The PDK used here is ASAP7 with modified .lib files: the timing, capacitance and power values were changed, while the .lef, .gds and wire RC files are unchanged. All results below are for the modified .lib, and differ from what the original PDK gives.

File: src/rtl/band_gain_mixer.sv
`default_nettype none
// ============================================================================
// band_gain_mixer : weights three band samples by decoded gain codes and sums
//                   them through one shared multiplier.   Revision: 1.0
// ============================================================================
module band_gain_mixer #(
  parameter int DATA_WD   = 24,
  parameter int GAIN_FRAC = 4
) (
  input  logic                      clk_i,
  input  logic                      rst_ni,
  input  logic [2:0]                sel_gain_i [2:0],
  input  logic                      sample_valid_i,
  input  logic signed [DATA_WD-1:0] band0_i,
  input  logic signed [DATA_WD-1:0] band1_i,
  input  logic signed [DATA_WD-1:0] band2_i,
  output logic                      ready_o,
  output logic signed [DATA_WD-1:0] sample_o,
  output logic                      sample_valid_o,
  output logic                      sat_o,
  output logic                      overrun_o
);

  localparam int c_PROD_WD = DATA_WD + 7;
  localparam int c_ACC_WD  = DATA_WD + 9;

  typedef enum logic [2:0] {
    IDLE = 3'd0,
    MAC0 = 3'd1,
    MAC1 = 3'd2,
    MAC2 = 3'd3,
    OUT  = 3'd4
  } state_e;

  state_e                     state_q, state_d;
  logic signed [DATA_WD-1:0]  band_q [3];
  logic [2:0]                 code_q [3];
  logic signed [c_ACC_WD-1:0] acc_q, acc_d;
  logic signed [DATA_WD-1:0]  sample_q, sample_d;
  logic                       valid_q;
  logic                       sat_q, sat_d;
  logic                       overrun_q;

  logic                       w_load;
  logic                       w_mac_en;
  logic                       w_out_en;
  logic [1:0]                 w_mac_sel;
  logic signed [DATA_WD-1:0]  w_band;
  logic [2:0]                 w_code;
  logic [5:0]                 w_gain;
  logic signed [c_PROD_WD-1:0] w_band_ext;
  logic signed [c_PROD_WD-1:0] w_gain_ext;
  logic signed [c_PROD_WD-1:0] w_prod;
  logic signed [c_ACC_WD-1:0] w_shift;
  logic                       w_fits;

  always_comb begin
    state_d   = state_q;
    w_load    = 1'b0;
    w_mac_en  = 1'b0;
    w_out_en  = 1'b0;
    w_mac_sel = 2'd0;
    case (state_q)
      IDLE: begin
        if (sample_valid_i) begin
          w_load  = 1'b1;
          state_d = MAC0;
        end
      end
      MAC0: begin
        w_mac_en  = 1'b1;
        w_mac_sel = 2'd0;
        state_d   = MAC1;
      end
      MAC1: begin
        w_mac_en  = 1'b1;
        w_mac_sel = 2'd1;
        state_d   = MAC2;
      end
      MAC2: begin
        w_mac_en  = 1'b1;
        w_mac_sel = 2'd2;
        state_d   = OUT;
      end
      OUT: begin
        w_out_en = 1'b1;
        state_d  = IDLE;
      end
      default: state_d = IDLE;
    endcase
  end

  // Operand select for the single shared multiplier.
  always_comb begin
    w_band = band_q[0];
    w_code = code_q[0];
    case (w_mac_sel)
      2'd1: begin
        w_band = band_q[1];
        w_code = code_q[1];
      end
      2'd2: begin
        w_band = band_q[2];
        w_code = code_q[2];
      end
      default: ;
    endcase
  end

  always_comb begin
    case (w_code)
      3'd0:    w_gain = 6'd0;
      3'd1:    w_gain = 6'd4;
      3'd2:    w_gain = 6'd8;
      3'd3:    w_gain = 6'd16;
      3'd4:    w_gain = 6'd24;
      3'd5:    w_gain = 6'd32;
      default: w_gain = 6'd16;
    endcase
  end

  assign w_band_ext = {{7{w_band[DATA_WD-1]}}, w_band};
  assign w_gain_ext = {{(c_PROD_WD-6){1'b0}}, w_gain};
  assign w_prod     = w_band_ext * w_gain_ext;

  always_comb begin
    acc_d = acc_q;
    if (w_load) begin
      acc_d = '0;
    end else if (w_mac_en) begin
      acc_d = acc_q + {{2{w_prod[c_PROD_WD-1]}}, w_prod};
    end
  end

  // Result fits when every bit above the output sign bit matches it.
  assign w_shift = acc_q >>> GAIN_FRAC;
  assign w_fits  = (&w_shift[c_ACC_WD-1:DATA_WD-1]) | ~(|w_shift[c_ACC_WD-1:DATA_WD-1]);

  always_comb begin
    sample_d = w_shift[DATA_WD-1:0];
    sat_d    = 1'b0;
    if (!w_fits) begin
      sat_d = 1'b1;
      if (w_shift[c_ACC_WD-1]) begin
        sample_d = {1'b1, {(DATA_WD-1){1'b0}}};
      end else begin
        sample_d = {1'b0, {(DATA_WD-1){1'b1}}};
      end
    end
  end

  always_ff @(posedge clk_i or negedge rst_ni) begin
    if (!rst_ni) begin
      state_q   <= IDLE;
      acc_q     <= '0;
      sample_q  <= '0;
      valid_q   <= 1'b0;
      sat_q     <= 1'b0;
      overrun_q <= 1'b0;
      for (int k = 0; k < 3; k++) begin
        band_q[k] <= '0;
        code_q[k] <= '0;
      end
    end else begin
      state_q <= state_d;
      acc_q   <= acc_d;
      valid_q <= w_out_en;
      sat_q   <= w_out_en & sat_d;
      if (w_out_en) begin
        sample_q <= sample_d;
      end
      if (w_load) begin
        band_q[0] <= band0_i;
        band_q[1] <= band1_i;
        band_q[2] <= band2_i;
        code_q[0] <= sel_gain_i[0];
        code_q[1] <= sel_gain_i[1];
        code_q[2] <= sel_gain_i[2];
      end
      if (sample_valid_i && (state_q != IDLE)) begin
        overrun_q <= 1'b1;
      end
    end
  end

  assign ready_o        = (state_q == IDLE);
  assign sample_o       = sample_q;
  assign sample_valid_o = valid_q;
  assign sat_o          = sat_q;
  assign overrun_o      = overrun_q;

endmodule
`default_nettype wire

File: config.mk
export PLATFORM = asap7
export DESIGN_NAME = band_gain_mixer
export DESIGN_NICKNAME = d
export VERILOG_FILES = /design/src/rtl/band_gain_mixer.sv
export SDC_FILE = /design/constraint.sdc
export NUM_CORES = 1
export LEC_CHECK = 0
export BC_NLDM_LIB_FILES = /design/modified/asap7sc7p5t_AO_RVT_FF_nldm_211120.lib /design/modified/asap7sc7p5t_INVBUF_RVT_FF_nldm_220122.lib /design/modified/asap7sc7p5t_OA_RVT_FF_nldm_211120.lib /design/modified/asap7sc7p5t_SIMPLE_RVT_FF_nldm_211120.lib /design/modified/asap7sc7p5t_SEQ_RVT_FF_nldm_220123.lib
export BUFFER_PORTS_ARGS = -buffer_cell BUFx2_ASAP7_75t_R
export CAP_MARGIN = 20
export CORE_MARGIN = 1.2
export CORE_UTILIZATION = 40
export CORNER = BC
export DETAILED_ROUTE_END_ITERATION = 6
export SYNTH_ARGS = -nofsm -noshare
export SYNTH_HDL_FRONTEND = slang
export SYNTH_SLANG_ARGS = --single-unit
File: constraint.sdc
# times in ps, capacitances in fF
create_clock -name clk_i -period 1227 [get_ports clk_i]
set_input_delay 0 -clock clk_i [delete_from_list [all_inputs] [get_ports clk_i]]
set_output_delay 0 -clock clk_i [all_outputs]
set_load 2 [all_outputs]
File: asap7_excerpts/config.mk
# Excerpt of asap7/config.mk
# A value set with ?= is a default, which the design's own settings replace.
export DONT_USE_CELLS          = *x1p*_ASAP7* *xp*_ASAP7*
export DONT_USE_CELLS          += SDF* ICG*
export MIN_ROUTING_LAYER       ?= M2
export MIN_CLK_ROUTING_LAYER   ?= M4
export MAX_ROUTING_LAYER       ?= M7
File: asap7_excerpts/tech.lef
# Excerpt of asap7/lef/asap7_tech_1x_201209.lef
LAYER M2
  TYPE ROUTING ;
  DIRECTION HORIZONTAL ;
  WIDTH 0.018 ;
  PITCH 0.045 0.036 ;
END M2
LAYER M3
  TYPE ROUTING ;
  DIRECTION VERTICAL ;
  PITCH 0.036 ;
  WIDTH 0.018 ;
END M3
LAYER M4
  TYPE ROUTING ;
  DIRECTION HORIZONTAL ;
  PITCH 0.048 ;
  WIDTH 0.024 ;
END M4
LAYER M5
  TYPE ROUTING ;
  DIRECTION VERTICAL ;
  PITCH 0.048 ;
  WIDTH 0.024 ;
END M5
LAYER M6
  TYPE ROUTING ;
  DIRECTION HORIZONTAL ;
  PITCH 0.064 ;
  WIDTH 0.032 ;
END M6
LAYER M7
  TYPE ROUTING ;
  DIRECTION VERTICAL ;
  PITCH 0.064 ;
  WIDTH 0.032 ;
  TYPE ROUTING ;
  DIRECTION VERTICAL ;
END M7
# Excerpt of asap7/lef/asap7sc7p5t_28_R_1x_220121a.lef
SITE asap7sc7p5t
  CLASS CORE ;
  SIZE 0.054 BY 0.270 ;
END asap7sc7p5t
File: asap7_excerpts/setRC.tcl
# Excerpt of asap7/setRC.tcl
# Resistance in kohm and capacitance in fF, per um of wire. Final timing uses extracted values instead.
set_layer_rc -layer M2 -resistance 4.62311E-02 -capacitance 1.84542E-01
set_layer_rc -layer M3 -resistance 3.63251E-02 -capacitance 1.53955E-01
set_layer_rc -layer M4 -resistance 2.03083E-02 -capacitance 1.89434E-01
set_layer_rc -layer M5 -resistance 1.93005E-02 -capacitance 1.71593E-01
set_layer_rc -layer M6 -resistance 1.18619E-02 -capacitance 1.76146E-01
set_layer_rc -layer M7 -resistance 1.25311E-02 -capacitance 1.47030E-01
set_wire_rc -signal -resistance 3.23151E-02 -capacitance 1.73323E-01
set_wire_rc -clock -resistance 5.13971E-02 -capacitance 1.44549E-01
File: asap7_excerpts/modified/cells.lib
/* Modified .lib (not the original ASAP7 values) */
/* Excerpt of the modified library that the flow read. It holds, for a selection of cell families,
   the type with the most instances after synthesis (run 1). Some cells of the worst setup path
   after synthesis (run 1) are included. Delay tables are given for some arcs of that path, cut to
   the rows and columns near its slews and loads. Of an arc's conditions, only those that set its
   delay on the path are kept. Further tables are examples, with their first few index points only.
   Units and nominal conditions, the same in each file, are given once. Everything else is left out.
   */
/* /design/modified/asap7sc7p5t_AO_RVT_FF_nldm_211120.lib (modified) */
library (asap7sc7p5t_AO_RVT_FF_nldm_211120) {
  delay_model : table_lookup;
  capacitive_load_unit (1,ff);
  leakage_power_unit : "1pW";
  time_unit : "1ps";
  voltage_unit : "1V";
  input_threshold_pct_fall : 50;
  input_threshold_pct_rise : 50;
  nom_voltage : 0.77;
  output_threshold_pct_fall : 50;
  output_threshold_pct_rise : 50;
  slew_lower_threshold_pct_fall : 10;
  slew_lower_threshold_pct_rise : 10;
  slew_upper_threshold_pct_fall : 90;
  slew_upper_threshold_pct_rise : 90;
  lu_table_template (delay_template_7x7_x1) {
    variable_1 : input_net_transition;
    variable_2 : total_output_net_capacitance;
  }
  power_lut_template (power_template_7x7_x1) {
    variable_1 : input_transition_time;
    variable_2 : total_output_net_capacitance;
  }
  cell (AO21x1_ASAP7_75t_R) {
    area : 0.08748;
    leakage_power () {
      value : 149.267;
    }
    pin (Y) {
      direction : output;
      function : "(A1 * A2) + (B)";
      internal_power () {
        related_pin : "B";
        when : "(!A1 * !A2)";
        rise_power (power_template_7x7_x1) {
          index_1 ("5, 10");
          index_2 ("0.72, 1.44");
          values ( \
            "0.0797203, 0.0834707", \
            "0.0758925, 0.0789786" \
          );
        }
      }
    }
    pin (A1) {
      direction : input;
      capacitance : 0.651008;
      rise_capacitance : 0.651008;
      fall_capacitance : 0.642177;
    }
    pin (A2) {
      direction : input;
      capacitance : 0.665882;
      rise_capacitance : 0.665882;
      fall_capacitance : 0.665701;
    }
    pin (B) {
      direction : input;
      capacitance : 0.666186;
      rise_capacitance : 0.658159;
      fall_capacitance : 0.666186;
    }
  }
  cell (AO21x2_ASAP7_75t_R) {
    area : 0.10206;
    pin (Y) {
      direction : output;
      function : "(A1 * A2) + (B)";
      timing () {
        related_pin : "B";
        timing_sense : positive_unate;
        timing_type : combinational;
        when : "(!A1 * A2)";
        cell_rise (delay_template_7x7_x1) {
          index_1 ("5, 10, 20");
          index_2 ("1.44, 2.88");
          values ( \
            "9.458, 11.2685", \
            "10.7169, 12.5259", \
            "12.7811, 14.6122" \
          );
        }
      }
    }
    pin (A1) {
      direction : input;
      capacitance : 0.650617;
      rise_capacitance : 0.650617;
      fall_capacitance : 0.643552;
    }
    pin (A2) {
      direction : input;
      capacitance : 0.667336;
      rise_capacitance : 0.667256;
      fall_capacitance : 0.667336;
    }
    pin (B) {
      direction : input;
      capacitance : 0.667602;
      rise_capacitance : 0.660047;
      fall_capacitance : 0.667602;
    }
  }
}
/* /design/modified/asap7sc7p5t_INVBUF_RVT_FF_nldm_220122.lib (modified) */
library (asap7sc7p5t_INVBUF_RVT_FF_nldm_211120) {
  lu_table_template (delay_template_7x7_x1) {
    variable_1 : input_net_transition;
    variable_2 : total_output_net_capacitance;
  }
  cell (BUFx2_ASAP7_75t_R) {
    area : 0.0729;
    leakage_power () {
      value : 150.473;
    }
    pin (Y) {
      direction : output;
      function : "A";
    }
    pin (A) {
      direction : input;
      capacitance : 0.663598;
      rise_capacitance : 0.663598;
      fall_capacitance : 0.663212;
    }
  }
  cell (BUFx6f_ASAP7_75t_R) {
    area : 0.1458;
    pin (Y) {
      direction : output;
      function : "A";
      timing () {
        related_pin : "A";
        timing_sense : positive_unate;
        timing_type : combinational;
        cell_rise (delay_template_7x7_x1) {
          index_1 ("10, 20");
          index_2 ("2.88, 5.76, 11.52");
          values ( \
            "8.03578, 9.10054, 10.9351", \
            "9.63295, 10.7101, 12.5526" \
          );
        }
      }
    }
    pin (A) {
      direction : input;
      capacitance : 1.53313;
      rise_capacitance : 1.53313;
      fall_capacitance : 1.52906;
    }
  }
  cell (INVx1_ASAP7_75t_R) {
    area : 0.04374;
    leakage_power () {
      value : 33.5947;
    }
    pin (Y) {
      direction : output;
      function : "!A";
    }
    pin (A) {
      direction : input;
      capacitance : 1.0119;
      rise_capacitance : 1.01184;
      fall_capacitance : 1.0119;
    }
  }
  cell (INVx2_ASAP7_75t_R) {
    area : 0.05832;
    pin (Y) {
      direction : output;
      function : "!A";
      timing () {
        related_pin : "A";
        timing_sense : negative_unate;
        timing_type : combinational;
        cell_rise (delay_template_7x7_x1) {
          index_1 ("10, 20, 40");
          index_2 ("5.76, 11.52, 23.04");
          values ( \
            "9.00119, 14.5736, 25.6393", \
            "11.5624, 17.1323, 28.1381", \
            "15.4469, 22.1507, 33.3644" \
          );
        }
      }
    }
    pin (A) {
      direction : input;
      capacitance : 1.95427;
      rise_capacitance : 1.95285;
      fall_capacitance : 1.95427;
    }
  }
}
/* /design/modified/asap7sc7p5t_OA_RVT_FF_nldm_211120.lib (modified) */
library (asap7sc7p5t_OA_RVT_FF_nldm_211120) {
  lu_table_template (delay_template_7x7_x1) {
    variable_1 : input_net_transition;
    variable_2 : total_output_net_capacitance;
  }
  cell (OA21x2_ASAP7_75t_R) {
    area : 0.10206;
    leakage_power () {
      value : 117.209;
    }
    pin (Y) {
      direction : output;
      function : "(A1 * B) + (A2 * B)";
      timing () {
        related_pin : "A1";
        timing_sense : positive_unate;
        timing_type : combinational;
        cell_fall (delay_template_7x7_x1) {
          index_1 ("5, 10");
          index_2 ("1.44, 2.88, 5.76");
          values ( \
            "13.0814, 14.9953, 18.1662", \
            "13.9028, 15.8128, 18.9856" \
          );
        }
      }
    }
    pin (A1) {
      direction : input;
      capacitance : 0.766763;
      rise_capacitance : 0.756549;
      fall_capacitance : 0.766763;
    }
    pin (A2) {
      direction : input;
      capacitance : 0.804128;
      rise_capacitance : 0.804128;
      fall_capacitance : 0.804042;
    }
    pin (B) {
      direction : input;
      capacitance : 0.789038;
      rise_capacitance : 0.789038;
      fall_capacitance : 0.780272;
    }
  }
}
/* /design/modified/asap7sc7p5t_SIMPLE_RVT_FF_nldm_211120.lib (modified) */
library (asap7sc7p5t_SIMPLE_RVT_FF_nldm_250407) {
  lu_table_template (delay_template_7x7) {
    variable_1 : input_net_transition;
    variable_2 : total_output_net_capacitance;
  }
  power_lut_template (power_template_7x7) {
    variable_1 : input_transition_time;
    variable_2 : total_output_net_capacitance;
  }
  cell (AND2x2_ASAP7_75t_R) {
    area : 0.08748;
    cell_leakage_power : 128.859;
    leakage_power () {
      value : 128.859;
    }
    pin (Y) {
      direction : output;
      function : "(A * B)";
    }
    pin (A) {
      direction : input;
      capacitance : 0.672977;
      rise_capacitance : 0.672977;
      fall_capacitance : 0.659541;
    }
    pin (B) {
      direction : input;
      capacitance : 0.686643;
      rise_capacitance : 0.685605;
      fall_capacitance : 0.686643;
    }
  }
  cell (AND3x1_ASAP7_75t_R) {
    area : 0.08748;
    pin (Y) {
      direction : output;
      function : "(A * B * C)";
      timing () {
        related_pin : "C";
        timing_sense : positive_unate;
        timing_type : combinational;
        cell_rise (delay_template_7x7) {
          index_1 ("5, 10");
          index_2 ("0.72, 1.44");
          values ( \
            "11.1374, 12.8306", \
            "11.5726, 13.2628" \
          );
        }
      }
    }
    pin (A) {
      direction : input;
      capacitance : 0.777453;
      rise_capacitance : 0.776382;
      fall_capacitance : 0.777453;
    }
    pin (B) {
      direction : input;
      capacitance : 0.728812;
      rise_capacitance : 0.728812;
      fall_capacitance : 0.715518;
    }
    pin (C) {
      direction : input;
      capacitance : 0.768046;
      rise_capacitance : 0.768046;
      fall_capacitance : 0.753839;
    }
  }
  cell (FAx1_ASAP7_75t_R) {
    area : 0.20412;
    pin (CON) {
      direction : output;
      function : "(!A * !B) + (!A * !CI) + (!B * !CI)";
      timing () {
        related_pin : "CI";
        timing_sense : negative_unate;
        timing_type : combinational;
        when : "(!A * B)";
        cell_rise (delay_template_7x7) {
          index_1 ("20, 40");
          index_2 ("0.72, 1.44");
          values ( \
            "15.8241, 19.2471", \
            "20.2731, 24.4355" \
          );
        }
      }
    }
    pin (SN) {
      direction : output;
      function : "(A * B * !CI) + (A * !B * CI) + (!A * B * CI) + (!A * !B * !CI)";
    }
    pin (A) {
      direction : input;
      capacitance : 2.30891;
      rise_capacitance : 2.30891;
      fall_capacitance : 2.30678;
    }
    pin (B) {
      direction : input;
      capacitance : 2.53344;
      rise_capacitance : 2.52974;
      fall_capacitance : 2.53344;
    }
    pin (CI) {
      direction : input;
      capacitance : 1.86596;
      rise_capacitance : 1.86342;
      fall_capacitance : 1.86596;
    }
  }
  cell (MAJx2_ASAP7_75t_R) {
    area : 0.13122;
    cell_leakage_power : 207.841;
    leakage_power () {
      value : 207.841;
    }
    pin (Y) {
      direction : output;
      function : "(A * B) + (A * C) + (B * C)";
    }
    pin (A) {
      direction : input;
      capacitance : 0.745901;
      rise_capacitance : 0.745901;
      fall_capacitance : 0.745555;
    }
    pin (B) {
      direction : input;
      capacitance : 1.41329;
      rise_capacitance : 1.4008;
      fall_capacitance : 1.41329;
    }
    pin (C) {
      direction : input;
      capacitance : 1.21708;
      rise_capacitance : 1.2142;
      fall_capacitance : 1.21708;
    }
  }
  cell (NAND2x1_ASAP7_75t_R) {
    area : 0.08748;
    cell_leakage_power : 69.3717;
    leakage_power () {
      value : 69.3717;
    }
    pin (Y) {
      direction : output;
      function : "(!A) + (!B)";
      timing () {
        related_pin : "A";
        timing_sense : negative_unate;
        timing_type : combinational;
        cell_fall (delay_template_7x7) {
          index_1 ("20, 40");
          index_2 ("1.44, 2.88, 5.76");
          values ( \
            "6.87761, 9.3217, 13.6896", \
            "8.20174, 11.1473, 16.1334" \
          );
        }
      }
    }
    pin (A) {
      direction : input;
      capacitance : 1.28399;
      rise_capacitance : 1.28399;
      fall_capacitance : 1.24392;
    }
    pin (B) {
      direction : input;
      capacitance : 1.28585;
      rise_capacitance : 1.28394;
      fall_capacitance : 1.28585;
    }
  }
  cell (NOR2x1_ASAP7_75t_R) {
    area : 0.08748;
    cell_leakage_power : 54.13;
    leakage_power () {
      value : 54.13;
    }
    pin (Y) {
      direction : output;
      function : "(!A * !B)";
      timing () {
        related_pin : "A";
        timing_sense : negative_unate;
        timing_type : combinational;
        cell_rise (delay_template_7x7) {
          index_1 ("5, 10");
          index_2 ("0.72, 1.44");
          values ( \
            "5.28561, 6.75721", \
            "6.23502, 7.75359" \
          );
        }
      }
    }
    pin (A) {
      direction : input;
      capacitance : 1.32912;
      rise_capacitance : 1.28436;
      fall_capacitance : 1.32912;
    }
    pin (B) {
      direction : input;
      capacitance : 1.34711;
      rise_capacitance : 1.34711;
      fall_capacitance : 1.34472;
    }
  }
  cell (OR2x2_ASAP7_75t_R) {
    area : 0.08748;
    cell_leakage_power : 170.878;
    leakage_power () {
      value : 170.878;
    }
    pin (Y) {
      direction : output;
      function : "(A) + (B)";
    }
    pin (A) {
      direction : input;
      capacitance : 0.775061;
      rise_capacitance : 0.75804;
      fall_capacitance : 0.775061;
    }
    pin (B) {
      direction : input;
      capacitance : 0.772257;
      rise_capacitance : 0.772257;
      fall_capacitance : 0.771486;
    }
  }
  cell (OR4x1_ASAP7_75t_R) {
    area : 0.10206;
    pin (Y) {
      direction : output;
      function : "(A) + (B) + (C) + (D)";
      timing () {
        related_pin : "D";
        timing_sense : positive_unate;
        timing_type : combinational;
        cell_fall (delay_template_7x7) {
          index_1 ("10, 20");
          index_2 ("0.72, 1.44");
          values ( \
            "22.857, 25.3588", \
            "24.1674, 26.676" \
          );
        }
      }
    }
    pin (A) {
      direction : input;
      capacitance : 0.886856;
      rise_capacitance : 0.886856;
      fall_capacitance : 0.884763;
    }
    pin (B) {
      direction : input;
      capacitance : 0.828421;
      rise_capacitance : 0.812894;
      fall_capacitance : 0.828421;
    }
    pin (C) {
      direction : input;
      capacitance : 0.826651;
      rise_capacitance : 0.809549;
      fall_capacitance : 0.826651;
    }
    pin (D) {
      direction : input;
      capacitance : 0.851098;
      rise_capacitance : 0.832505;
      fall_capacitance : 0.851098;
    }
  }
  cell (TIEHIx1_ASAP7_75t_R) {
    area : 0.04374;
    cell_leakage_power : 1.38375;
    leakage_power () {
      value : 1.38375;
    }
    pin (H) {
      direction : output;
      function : "1";
    }
  }
  cell (XNOR2x2_ASAP7_75t_R) {
    area : 0.16038;
    cell_leakage_power : 163.627;
    leakage_power () {
      value : 163.627;
    }
    pin (Y) {
      direction : output;
      function : "(A * B) + (!A * !B)";
      timing () {
        related_pin : "A";
        timing_sense : non_unate;
        timing_type : combinational;
        cell_rise (delay_template_7x7) {
          index_1 ("5, 10, 20");
          index_2 ("1.44, 2.88, 5.76");
          values ( \
            "12.4412, 13.8016, 16.2441", \
            "13.1344, 14.4981, 16.9381", \
            "14.3477, 15.7097, 18.156" \
          );
        }
      }
      internal_power () {
        related_pin : "B";
        rise_power (power_template_7x7) {
          index_1 ("5, 10, 20");
          index_2 ("1.44, 2.88, 5.76");
          values ( \
            "1.38376, 1.4056, 1.42413", \
            "1.37054, 1.39107, 1.41074", \
            "1.36253, 1.38347, 1.40332" \
          );
        }
      }
    }
    pin (A) {
      direction : input;
      capacitance : 1.14717;
      rise_capacitance : 1.14038;
      fall_capacitance : 1.14717;
    }
    pin (B) {
      direction : input;
      capacitance : 1.0752;
      rise_capacitance : 1.0752;
      fall_capacitance : 0.97331;
    }
  }
}
/* /design/modified/asap7sc7p5t_SEQ_RVT_FF_nldm_220123.lib (modified) */
library (asap7sc7p5t_SEQ_RVT_FF_nldm_220123) {
  lu_table_template (delay_template_7x7) {
    variable_1 : input_net_transition;
    variable_2 : total_output_net_capacitance;
  }
  power_lut_template (passive_power_template_7x1) {
    variable_1 : input_transition_time;
  }
  cell (DFFASRHQNx1_ASAP7_75t_R) {
    area : 0.37908;
    leakage_power () {
      value : 244.059;
    }
    pin (QN) {
      direction : output;
      function : "IQN";
      timing () {
        related_pin : "CLK";
        timing_sense : non_unate;
        timing_type : rising_edge;
        cell_fall (delay_template_7x7) {
          index_1 ("5, 10, 20");
          index_2 ("2.88, 5.76");
          values ( \
            "35.0675, 42.2924", \
            "36.2209, 43.4437", \
            "38.3243, 45.5475" \
          );
        }
      }
    }
    pin (CLK) {
      direction : input;
      capacitance : 0.714476;
      rise_capacitance : 0.714476;
      fall_capacitance : 0.7142;
      internal_power () {
        when : "(!D * !RESETN * !SETN * !QN)";
        rise_power (passive_power_template_7x1) {
          index_1 ("5, 10, 20");
          values ( \
            "0.28098, 0.276914, 0.272976" \
          );
        }
      }
    }
    pin (D) {
      direction : input;
      capacitance : 0.885269;
      rise_capacitance : 0.885269;
      fall_capacitance : 0.881126;
    }
    pin (RESETN) {
      direction : input;
      capacitance : 1.14013;
      rise_capacitance : 1.14013;
      fall_capacitance : 1.13643;
    }
    pin (SETN) {
      direction : input;
      capacitance : 1.65353;
      rise_capacitance : 1.6502;
      fall_capacitance : 1.65353;
    }
    ff (IQN,IQNN) {
      clear : "!SETN";
      clocked_on : "CLK";
      next_state : "!D";
      preset : "!RESETN";
    }
  }
}
# results with the modified .lib
# After elaboration in Yosys (flattened, before gate mapping)

Index checks and enable logic that the tools add are counted.

Register bits after elaboration: 144

$add $sub $neg: 1
Multiply operators: 1
Eq/ne operators: 11
Multiplexer cells: 15
Bitwise operators: 3
Reductions and logical operators: 8

Operator list:

| cell                                                | number |
|---|---|
| two-way mux 33 bit                                  | 2 |
| two-way mux 24 bit                                  | 2 |
| one-hot mux 24 bit (2 select lines)                 | 1 |
| adder 33 bit                                        | 1 |
| multiplier 24 x 7 -> 31 bit                         | 1 |
| one-hot mux 6 bit (5 select lines)                  | 1 |
| one-hot mux 3 bit (4 select lines)                  | 1 |
| equality test 3 x 2 -> 1 bit, second input constant | 3 |
| equality test 3 bit, second input constant          | 3 |
| equality test 3 x 1 -> 1 bit, second input constant | 2 |
| logical NOT 3 bit                                   | 2 |
| one-hot mux 3 bit (2 select lines)                  | 1 |
| AND reduction 6 bit                                 | 1 |
| OR reduction 6 bit                                  | 1 |
| two-way mux 1 bit                                   | 5 |
| one-hot mux 2 bit (2 select lines)                  | 1 |
| two-way mux 3 bit                                   | 1 |
| nonzero test 3 bit                                  | 1 |
| OR reduction 3 bit                                  | 1 |
| equality test 2 x 1 -> 1 bit, second input constant | 1 |
| equality test 2 bit, second input constant          | 1 |
| != test 2 bit, second input constant                | 1 |
| nonzero test 2 bit                                  | 1 |
| AND 1 bit                                           | 1 |
| 3 further kinds                                     | 3 |

# Longest topological paths before layout

Gate-level depths: netlist (run 1).

Depth after elaboration: 10
Gate-level depth with buffers: 32
Depth with buffers taken out: 29

# Worst setup path after synthesis (run 1)

No wires, ideal clock.

Kind: flip-flop to flip-flop
Start point: reg state_q[1]
End point: reg acc_q[30]
Library setup time: 10.9 ps
Arrival: 527.7 ps
Path slack: 688.4 ps
Cell stages (with the launch flop): 32
Path buffers: 4
Clock period less this slack: 538.6 ps
Cells stage by stage: DFFASRHQNx1 INVx2 AO21x1 OA21x2 BUFx6f BUFx2 BUFx2 BUFx2 NAND2x1 OAI22x1 FAx1 FAx1 INVx1 FAx1 INVx1 MAJx2 MAJx2 MAJx2 MAJx2 MAJx2 MAJx2 OA21x2 OA21x2 OA21x2 OA211x2 OA21x2 OA31x2 OR4x1 INVx1 AO21x2 AND3x1 AO21x2

Cells in the longest elaborated chain, start to end: 10

Ends and longest elaborated chain:

| what                                                                       | RTL line | source |
|---|---|---|
| from (decl)                                                                | 35       | `state_e state_q, state_d;` |
| from (signal assigned)                                                     | 165      | `state_q <= state_d;` |
| equality test 3 x 2 -> 1 bit                                               | 63       | `case (state_q)` |
| one-hot mux 2 bit (2 select lines)                                         | 63       |  |
| equality test 2 bit / equality test 2 x 1 -> 1 bit (equally long branches) | 97       | `case (w_mac_sel)` |
| one-hot mux 3 bit (2 select lines)                                         | 97       |  |
| equality test 3 bit, or another cell as far along                          | 111      | `case (w_code)` |
| one-hot mux 6 bit (5 select lines)                                         | 111      |  |
| multiplier 24 x 7 -> 31 bit                                                | 124      | `assign w_prod = w_band_ext * w_gain_ext;` |
| adder 33 bit                                                               | 131      | `acc_d = acc_q + {{2{w_prod[c_PROD_WD-1]}}, w_prod};` |
| two-way mux 33 bit                                                         | 130      | `end else if (w_mac_en) begin` |
| two-way mux 33 bit                                                         | 128      | `if (w_load) begin` |
| to (signal assigned)                                                       | 155      | `acc_q <= '0;` |
| to (signal assigned)                                                       | 166      | `acc_q <= acc_d;` |
| to (decl)                                                                  | 38       | `logic signed [c_ACC_WD-1:0] acc_q, acc_d;` |

Several ways; a longest one is shown, not always the timed one. The select of a mux whose other input is x is not followed.
A chain may end at the register's enable or synchronous reset.

# Worst setup path in the final report (run 1)

Start point: reg state_q[2]
End point: reg acc_q[30]

The elaborated chain is that of the path after synthesis.

# The excerpt's cells in the synthesized netlist (run 1)

Instances and area:

| library cell     | number | total area (um2) |
|---|---|---|
| AO21x1           | 182    | 15.921 |
| DFFASRHQNx1      | 142    | 53.829 |
| NOR2x1           | 102    | 8.923 |
| INVx1            | 72     | 3.149 |
| BUFx2            | 69     | 5.030 |
| AND2x2           | 65     | 5.686 |
| XNOR2x2          | 63     | 10.104 |
| OA21x2           | 50     | 5.103 |
| AND3x1           | 44     | 3.849 |
| OR2x2            | 34     | 2.974 |
| NAND2x1          | 31     | 2.712 |
| MAJx2            | 23     | 3.018 |
| OR4x1            | 14     | 1.429 |
| FAx1             | 4      | 0.816 |
| AO21x2           | 3      | 0.306 |
| BUFx6f           | 2      | 0.292 |
| INVx2            | 2      | 0.117 |
| TIEHIx1          | 1      | 0.044 |
| other types (24) | 346    | 46.175 |
| all cells        | 1249   | 169.478 |

# Slew, load and delay along the worst setup path after synthesis (run 1)

No wires, ideal clock.

Kind: flip-flop to flip-flop
Clock arrival at the launching flip-flop: 0.0 ps

Arcs:

| library cell  | timing arc | transitions  | input slew (ps) | fanout | load capacitance (fF) | cell delay (ps) |
|---|---|---|---|---|---|---|
| DFFASRHQNx1   | CLK -> QN  | rise -> fall | 0.0             | 4      | 5.13                  | 39.6 |
| INVx2         | A -> Y     | fall -> rise | 28.1            | 7      | 6.63                  | 14.1 |
| AO21x1        | A2 -> Y    | rise -> rise | 18.6            | 2      | 2.50                  | 16.8 |
| OA21x2        | B -> Y     | rise -> rise | 14.4            | 8      | 7.21                  | 20.7 |
| BUFx6f        | A -> Y     | rise -> rise | 19.6            | 10     | 7.73                  | 11.3 |
| BUFx2         | A -> Y     | rise -> rise | 7.2             | 10     | 8.45                  | 14.8 |
| BUFx2         | A -> Y     | rise -> rise | 17.6            | 10     | 10.54                 | 18.4 |
| BUFx2         | A -> Y     | rise -> rise | 21.5            | 10     | 10.58                 | 19.1 |
| NAND2x1       | A -> Y     | rise -> fall | 21.6            | 5      | 5.29                  | 13.2 |
| OAI22x1       | A1 -> Y    | fall -> rise | 19.9            | 1      | 2.53                  | 12.0 |
| FAx1          | B -> CON   | rise -> fall | 22.5            | 1      | 1.87                  | 19.3 |
| FAx1          | CI -> CON  | fall -> rise | 25.7            | 1      | 1.01                  | 18.6 |
| (+8 left out) | n/a        | n/a          | n/a             | n/a    | n/a                   | n/a |
| MAJx2         | C -> Y     | fall -> fall | 7.7             | 2      | 1.91                  | 18.5 |
| OA21x2        | A1 -> Y    | fall -> fall | 8.8             | 2      | 1.94                  | 14.4 |
| OA21x2        | A2 -> Y    | fall -> fall | 7.2             | 3      | 2.51                  | 14.9 |
| OA21x2        | A1 -> Y    | fall -> fall | 8.3             | 2      | 1.85                  | 14.2 |
| OA211x2       | A2 -> Y    | fall -> fall | 7.0             | 2      | 1.91                  | 18.2 |
| OA21x2        | A1 -> Y    | fall -> fall | 9.6             | 3      | 3.21                  | 16.1 |
| OA31x2        | A3 -> Y    | fall -> fall | 9.6             | 5      | 4.55                  | 17.5 |
| OR4x1         | D -> Y     | fall -> fall | 13.3            | 1      | 1.01                  | 24.3 |
| INVx1         | A -> Y     | fall -> rise | 10.0            | 1      | 0.66                  | 4.7 |
| AO21x2        | B -> Y     | rise -> rise | 5.3             | 2      | 2.10                  | 10.4 |
| AND3x1        | C -> Y     | rise -> rise | 8.4             | 1      | 0.66                  | 11.3 |
| AO21x2        | B -> Y     | rise -> rise | 5.8             | 1      | 0.89                  | 9.0 |

Arrival: 527.7 ps
Required time: 1216.1 ps
Path slack: 688.3 ps

# results with the modified .lib
==> flow_summary.yaml, run 1 <==
setup_path:
  startpoint_type: "register"
  reg2reg_depth: 27
  slowest_stage: "DFFASRHQNx1"
  timing.rr.start: "state_q[2]"
  worstPathMaxFanout: 36
  crit_top_cell: "MAJx2"
  crit-reg2reg-capture: "acc_q[30]"
  cp.required_ps: 1258
  path_class: "reg2reg"
  slowest_delay_ps: 88
  cp-end-kind: "register"
  r2r_setup_slack_ps: 535
  worstPathArrival_ps: 723
timing:
  worst_slew_pin_slew_ps: 179
  finClkSkew_ps: 4.93
  post-route-period-util_pct: 56.4
  fmax_ghz: 1.45
  setup_viol: 0
  layout_min_cycle_time_ps: 692
  final.setup.tns_ps: 0
  hold_violations: 0
  max_slew_margin_pct: 44.2
  slew_violations: 0
  rsz0062_at_grt: "false"
  hold_ws_ps: 1.86
finish:
  drive_gt1_share_pct: 50.7
  syn_to_final_growth_pct: 30.2
  diodes: 0
  nets: 1981
  finalInstanceArea_um2: 221
clock_network:
  cts_buffers: 17
  path_clk_slew_ps: 11
  clockBufferDepth: 2
  clkSinkCount: 142
  htreeDepth: 4
  cts_setup_buffers: 0
  cts_tree: "built"
  clock_latency_ps: 45
  ctsResizeCount: 0
  cts-root-buf: "BUFx4"
placement:
  io_buffers: 111
  globalplace.congestion: 0.542
  place_area_um2: 183
  dp_hpwl_um: 2650
global_routing:
  grt-ovfl-total: 0
  grt_usage_pct: 8.79
  grt_start_max_net_pins: 91
  grt_pass1_vias: 12600
  grt_pass1_wl_um: 6180
floorplanning:
  die_w_um: 23.0
  die-area_um2: 528
  core_area_um2: 416
  rows: 75
  ios: 112
  initial_utilization_pct: 40.8
  die_height_um: 23.0
detailed_routing:
  via_per_inst: 6.90
  via_count: 14200
  routed_wl_um: 4120
  post_drt_wl_per_cell_um: 2.00
  ant_nets: 0
  drt_first_pass_iters: 4
  drc: 0
  first_iter_violations: 410
synth:
  synthTopCellsByCount: "AO21x1 (182), DFFASRHQNx1 (142), NOR2x1 (102), INVx1 (72), BUFx2 (69)"
  synth_most_common_cell: "AO21x1"
  synth_area_um2: 169
  ys_types: 42
  avgSynthCellArea_um2: 0.136
  yosysWarnings: 1
  synth_seq_area_share_pct: 31.8
  synth_top_cell_area_share_pct: 31.8
  synthFlopType: "DFFASRHQNx1"
  synth_area_leaders: "DFFASRHQNx1 (32%), AO21x1 (9.4%), XNOR2x2 (6.0%), XOR2x2 (5.7%), NOR2x1 (5.3%)"
  async_flop_share_pct: 100
  ys_ff_latch: 142
  syn_inst: 1249
  yosysTopAreaCell: "DFFASRHQNx1"
worst_hold_path:
  hold_path.class: "in2reg"
  hold-path-cell-count: 7
  min_to: "band_q[39]"
  min_from: "band1_i[15]"
job:
  cap_violations: 0
run_status:
  status: "completed"
## registers in the layout, indices dropped and copies added, names as in the netlist
register,count
acc_q,31
band_q,72
code_q,9
overrun_o,1
sample_o,24
sample_valid_o,1
sat_o,1
state_q,3
## cells by family (layout without fill, tap and decap cells)
kind of cell / Yosys count / after routing / share of synthesized area (%)
AOI/OAI and AO/OA: 437 / 437 / 29.1
and+or+nand+nor: 364 / 364 / 19.5
buffers and inverters: 152 / 667 / 5.43
DFF: 142 / 142 / 31.8
xor gates and xnor gates: 126 / 126 / 11.9
adders and majority gates: 27 / 27 / 2.26
other: 1 / 142 / 0.0258
## critical path, delay by kind of cell (launching register included)
family | cells | cell delay [ps]
compound gates | 9 | 180
flops | 1 | 88
simple gates | 6 | 189
buf+inv | 3 | 28
fa+ha+maj | 9 | 172
## how the worst max path moves through the flow
stage                     from         to  slack, ps
finish              state_q[2]  acc_q[30]        535
global route        state_q[2]  acc_q[30]        512
CTS                 state_q[2]  acc_q[30]        526
detailed placement  state_q[2]  acc_q[30]        534
global placement    state_q[2]  acc_q[30]        540
floorplan           state_q[1]  acc_q[30]        688
## placed cells by master (no fill, tap or decap), drive strengths merged, types with 15 or more instances in the layout
master / Yosys / final
AND4: 33 / 33
NAND2: 32 / 32
AND3: 44 / 44
AND2: 65 / 65
DFFASRHQN: 142 / 142
MAJ: 23 / 23
INV: 74 / 85
NOR2: 102 / 102
OA211: 36 / 36
AOI21: 28 / 28
XOR2: 60 / 60
XNOR2: 66 / 66
AO21: 185 / 185
TIEHI: 1 / 142
OR3: 34 / 34
OAI21: 49 / 49
BUF: 78 / 582
OR2: 34 / 34
AO221: 15 / 15
OA21: 50 / 50
## layout make-up
| class | count | area (um2) |
|---|---|---|
| clock buffer | 20 | 3.72 |
| inverter | 74 | 3.27 |
| tap | 150 | 4.37 |
| clock inverter | 11 | 0.977 |
| multi-input combinational | 954 | 106 |
| timing repair buffer | 562 | 41.8 |
| fill | 1955 | 195 |
| tie | 142 | 6.21 |
| sequential | 142 | 53.8 |
## per-stage QoR
step	utilization, %	std cells	worst slack (ps)
2_1_floorplan	-	1390	688
5_1_grt	53.1	2055	512
6_report	53.1	2055	535
4_1_cts	50.9	1932	526
3_3_place_gp	43.9	1575	540
3_5_place_dp	44.1	1577	534
## per-layer routing
metal	vias up	global-route usage, %	wire (um)	part of all wire, %
M6	0	0	0	0
M3	713	19.0	2190	53
M5	0	1.71	68	1.7
M4	68	2.05	323	7.8
M1	5527	-	-	-
M2	7881	19.8	1530	37
M7	-	0	0	0
## timing repair
action | in CTS | in global routing
hold buffers | 324 | 122
setup endpoints to repair | 0 | 0
hold endpoints to repair | 134 | 58
Power of run 1 is not shown: default switching activity piles up to over one toggle a cycle in this logic, so the estimate is an artifact.
==> run 2, diff against run 1 <==
--- a/config.mk
+++ b/config.mk
@@ -5,6 +5,7 @@
 export SDC_FILE = /design/constraint.sdc
 export NUM_CORES = 1
 export LEC_CHECK = 0
+export ABC_AREA = 1
 export BC_NLDM_LIB_FILES = /design/modified/asap7sc7p5t_AO_RVT_FF_nldm_211120.lib /design/modified/asap7sc7p5t_INVBUF_RVT_FF_nldm_220122.lib /design/modified/asap7sc7p5t_OA_RVT_FF_nldm_211120.lib /design/modified/asap7sc7p5t_SIMPLE_RVT_FF_nldm_211120.lib /design/modified/asap7sc7p5t_SEQ_RVT_FF_nldm_220123.lib
 export BUFFER_PORTS_ARGS = -buffer_cell BUFx2_ASAP7_75t_R
 export CAP_MARGIN = 20
==> constraint.sdc (replaced) <==
# times in ps, capacitances in fF
create_clock -name clk_i -period 610 [get_ports clk_i]
set_input_delay 0 -clock clk_i [delete_from_list [all_inputs] [get_ports clk_i]]
set_output_delay 0 -clock clk_i [all_outputs]
set_load 2 [all_outputs]
# results with the modified .lib
==> flow_summary.yaml, run 2 <==
run_status:
  status: "complete, but fails checks"
  violations: "hold timing"
clock_network:
  cts_buffers: 17
  cts-root-buf: "BUFx8"
  cts_tree: "built"
  clock_latency_ps: 44
  path_clk_slew_ps: 10
  ctsResizeCount: 0
  cts_setup_buffers: 0
  clockBufferDepth: 2
  clkSinkCount: 142
  cts_hold_buf: 377
  htreeDepth: 4
timing:
  worst_slew_pin_slew_ps: 159
  layout_min_cycle_time_ps: 508
  max_slew_margin_pct: 50.3
  finClkSkew_ps: 8.11
  hold_ws_ps: -0.361
  final.setup.tns_ps: 0
  rsz0062_at_grt: "false"
  post-route-period-util_pct: 83.2
  slew_violations: 0
  hold_violations: 1
  fmax_ghz: 1.97
  setup_viol: 0
synth:
  async_flop_share_pct: 100
  ys_types: 43
  synth_most_common_cell: "NAND2x1"
  synth_area_um2: 186
  synth_seq_area_share_pct: 28.9
  yosysTopAreaCell: "DFFASRHQNx1"
  synth_area_leaders: "DFFASRHQNx1 (29%), NAND2x1 (11%), XOR2x2 (9.8%), INVx1 (5.0%), AO21x1 (5.0%)"
  yosysWarnings: 1
  ys_ff_latch: 142
  synthTopCellsByCount: "NAND2x1 (229), INVx1 (215), DFFASRHQNx1 (142), XOR2x2 (114), AO21x1 (106)"
  avgSynthCellArea_um2: 0.125
  synthFlopType: "DFFASRHQNx1"
  synth_top_cell_area_share_pct: 28.9
  syn_inst: 1490
floorplanning:
  initial_utilization_pct: 40.6
  die_w_um: 24.0
  ios: 112
  rows: 79
  core_area_um2: 460
  die_height_um: 24.0
  die-area_um2: 575
global_routing:
  grt_start_max_net_pins: 73
  grt_usage_pct: 8.51
  grt_pass1_wl_um: 6490
  grt_pass1_vias: 13500
  grt-ovfl-total: 0
finish:
  final_common_cell: "BUFx2"
  layout_common_cells: "BUFx2 (488), NAND2x1 (229), INVx1 (215)"
  registers.top_by_ff_count: "band_q"
  syn_to_final_growth_pct: 26.5
  fillers: 2338
  drive_gt1_share_pct: 38.9
  nets: 2178
  largest_reg_flops: 72
  diodes: 0
detailed_routing:
  post_drt_wl_per_cell_um: 1.75
  routed_wl_um: 3960
  m3_wirelength_um: 1970
  dr_wl_m4_um: 296
  via_per_inst: 6.29
  drt_first_pass_iters: 4
  first_iter_violations: 250
  drt-m2-wl_um: 1620
  ant_nets: 0
  via_count: 14200
  dr.max_layer_used: "M5"
  drc: 0
placement:
  dp_hpwl_um: 2890
  globalplace.congestion: 0.561
  io_buffers: 111
setup_path:
  startpoint_type: "register"
  r2r_setup_slack_ps: 102
  slowest_stage: "DFFASRHQNx1"
  slowest_delay_ps: 56
  worstPathMaxFanout: 24
  path_class: "reg2reg"
  cp-end-kind: "register"
  timing.rr.start: "state_q[2]"
  cp.required_ps: 640
  reg2reg_depth: 29
  worstPathArrival_ps: 538
  crit_top_cell: "OAI21x1"
  crit-reg2reg-capture: "acc_q[27]"
worst_hold_path:
  min_from: "band0_i[14]"
  min_to: "band_q[62]"
  hold_path.class: "in2reg"
  hold-path-cell-count: 7
job:
  cap_violations: 0
[run 2: changes by cell type after synthesis, moves of 45 or more]
cell     change
XOR2x2      +54
XNOR2x2     -45
AO21x1      -76
INVx1      +143
AND3x1      +47
NAND2x1    +198
[run 2: how the worst max path moves through the flow]
stage                          start  depth (start not counted)   endpoint
after detailed placement  state_q[2]                         29  acc_q[27]
after CTS                 state_q[2]                         29  acc_q[27]
after global routing      state_q[2]                         29  acc_q[27]
after floorplan           state_q[1]                         31  acc_q[27]
final                     state_q[2]                         29  acc_q[27]
after global placement    state_q[2]                         29  acc_q[27]
[run 2: through the flow]
step / util, % / hold slack [ps] / setup WS [ps] / instance area [um2] / cells
2_1_floorplan: - / -12.7 / 206 / 193 / 1631
3_3_place_gp: 43.7 / 10.9 / 116 / 201 / 1849
3_5_place_dp: 43.8 / 8.21 / 111 / 201 / 1850
4_1_cts: 51.2 / -2.60 / 105 / 235 / 2259
5_1_grt: 51.3 / 0.193 / 86.0 / 236 / 2261
6_report: 51.3 / -0.361 / 102 / 236 / 2261
[run 2: cell type report]
type | instances | area (um2) | share of cell area (%)
Inverter | 226 | 10.1 | 4.28
Multi-Input combinational cell | 1064 | 117 | 49.8
Timing Repair Buffer | 497 | 36.9 | 15.6
Clock buffer | 19 | 5.55 | 2.36
Clock inverter | 13 | 1.24 | 0.526
Tie cell | 142 | 6.21 | 2.63
Tap cell | 158 | 4.61 | 1.95
Sequential cell | 142 | 53.8 | 22.8
[run 2: cells by family after synthesis]
family	Yosys count	synth area share [%]
simple gates	553	27.8
compound gates	355	21.6
buf+inv	283	8.16
xor+xnor	147	12.8
flops	142	28.9
fa+ha+maj	9	0.790
other cells	1	0.0235
[run 2: critical path, delay by kind of cell (launching register included)]
family	cells	cell delay [ps]
simple gates	13	208
buf+inv	3	36
xor+xnor	3	46
flops	1	56
compound gates	9	90
fa+ha+maj	1	41
[run 2: per-layer routing]
metal  up-vias  GRT usage [%]
M7           -              0
M6           0              0
M5           0           2.12
M4          56           2.28
M3         625           17.3
M2        7719           19.8
M1        5818              -
Power of run 2 is left out for the same reason.
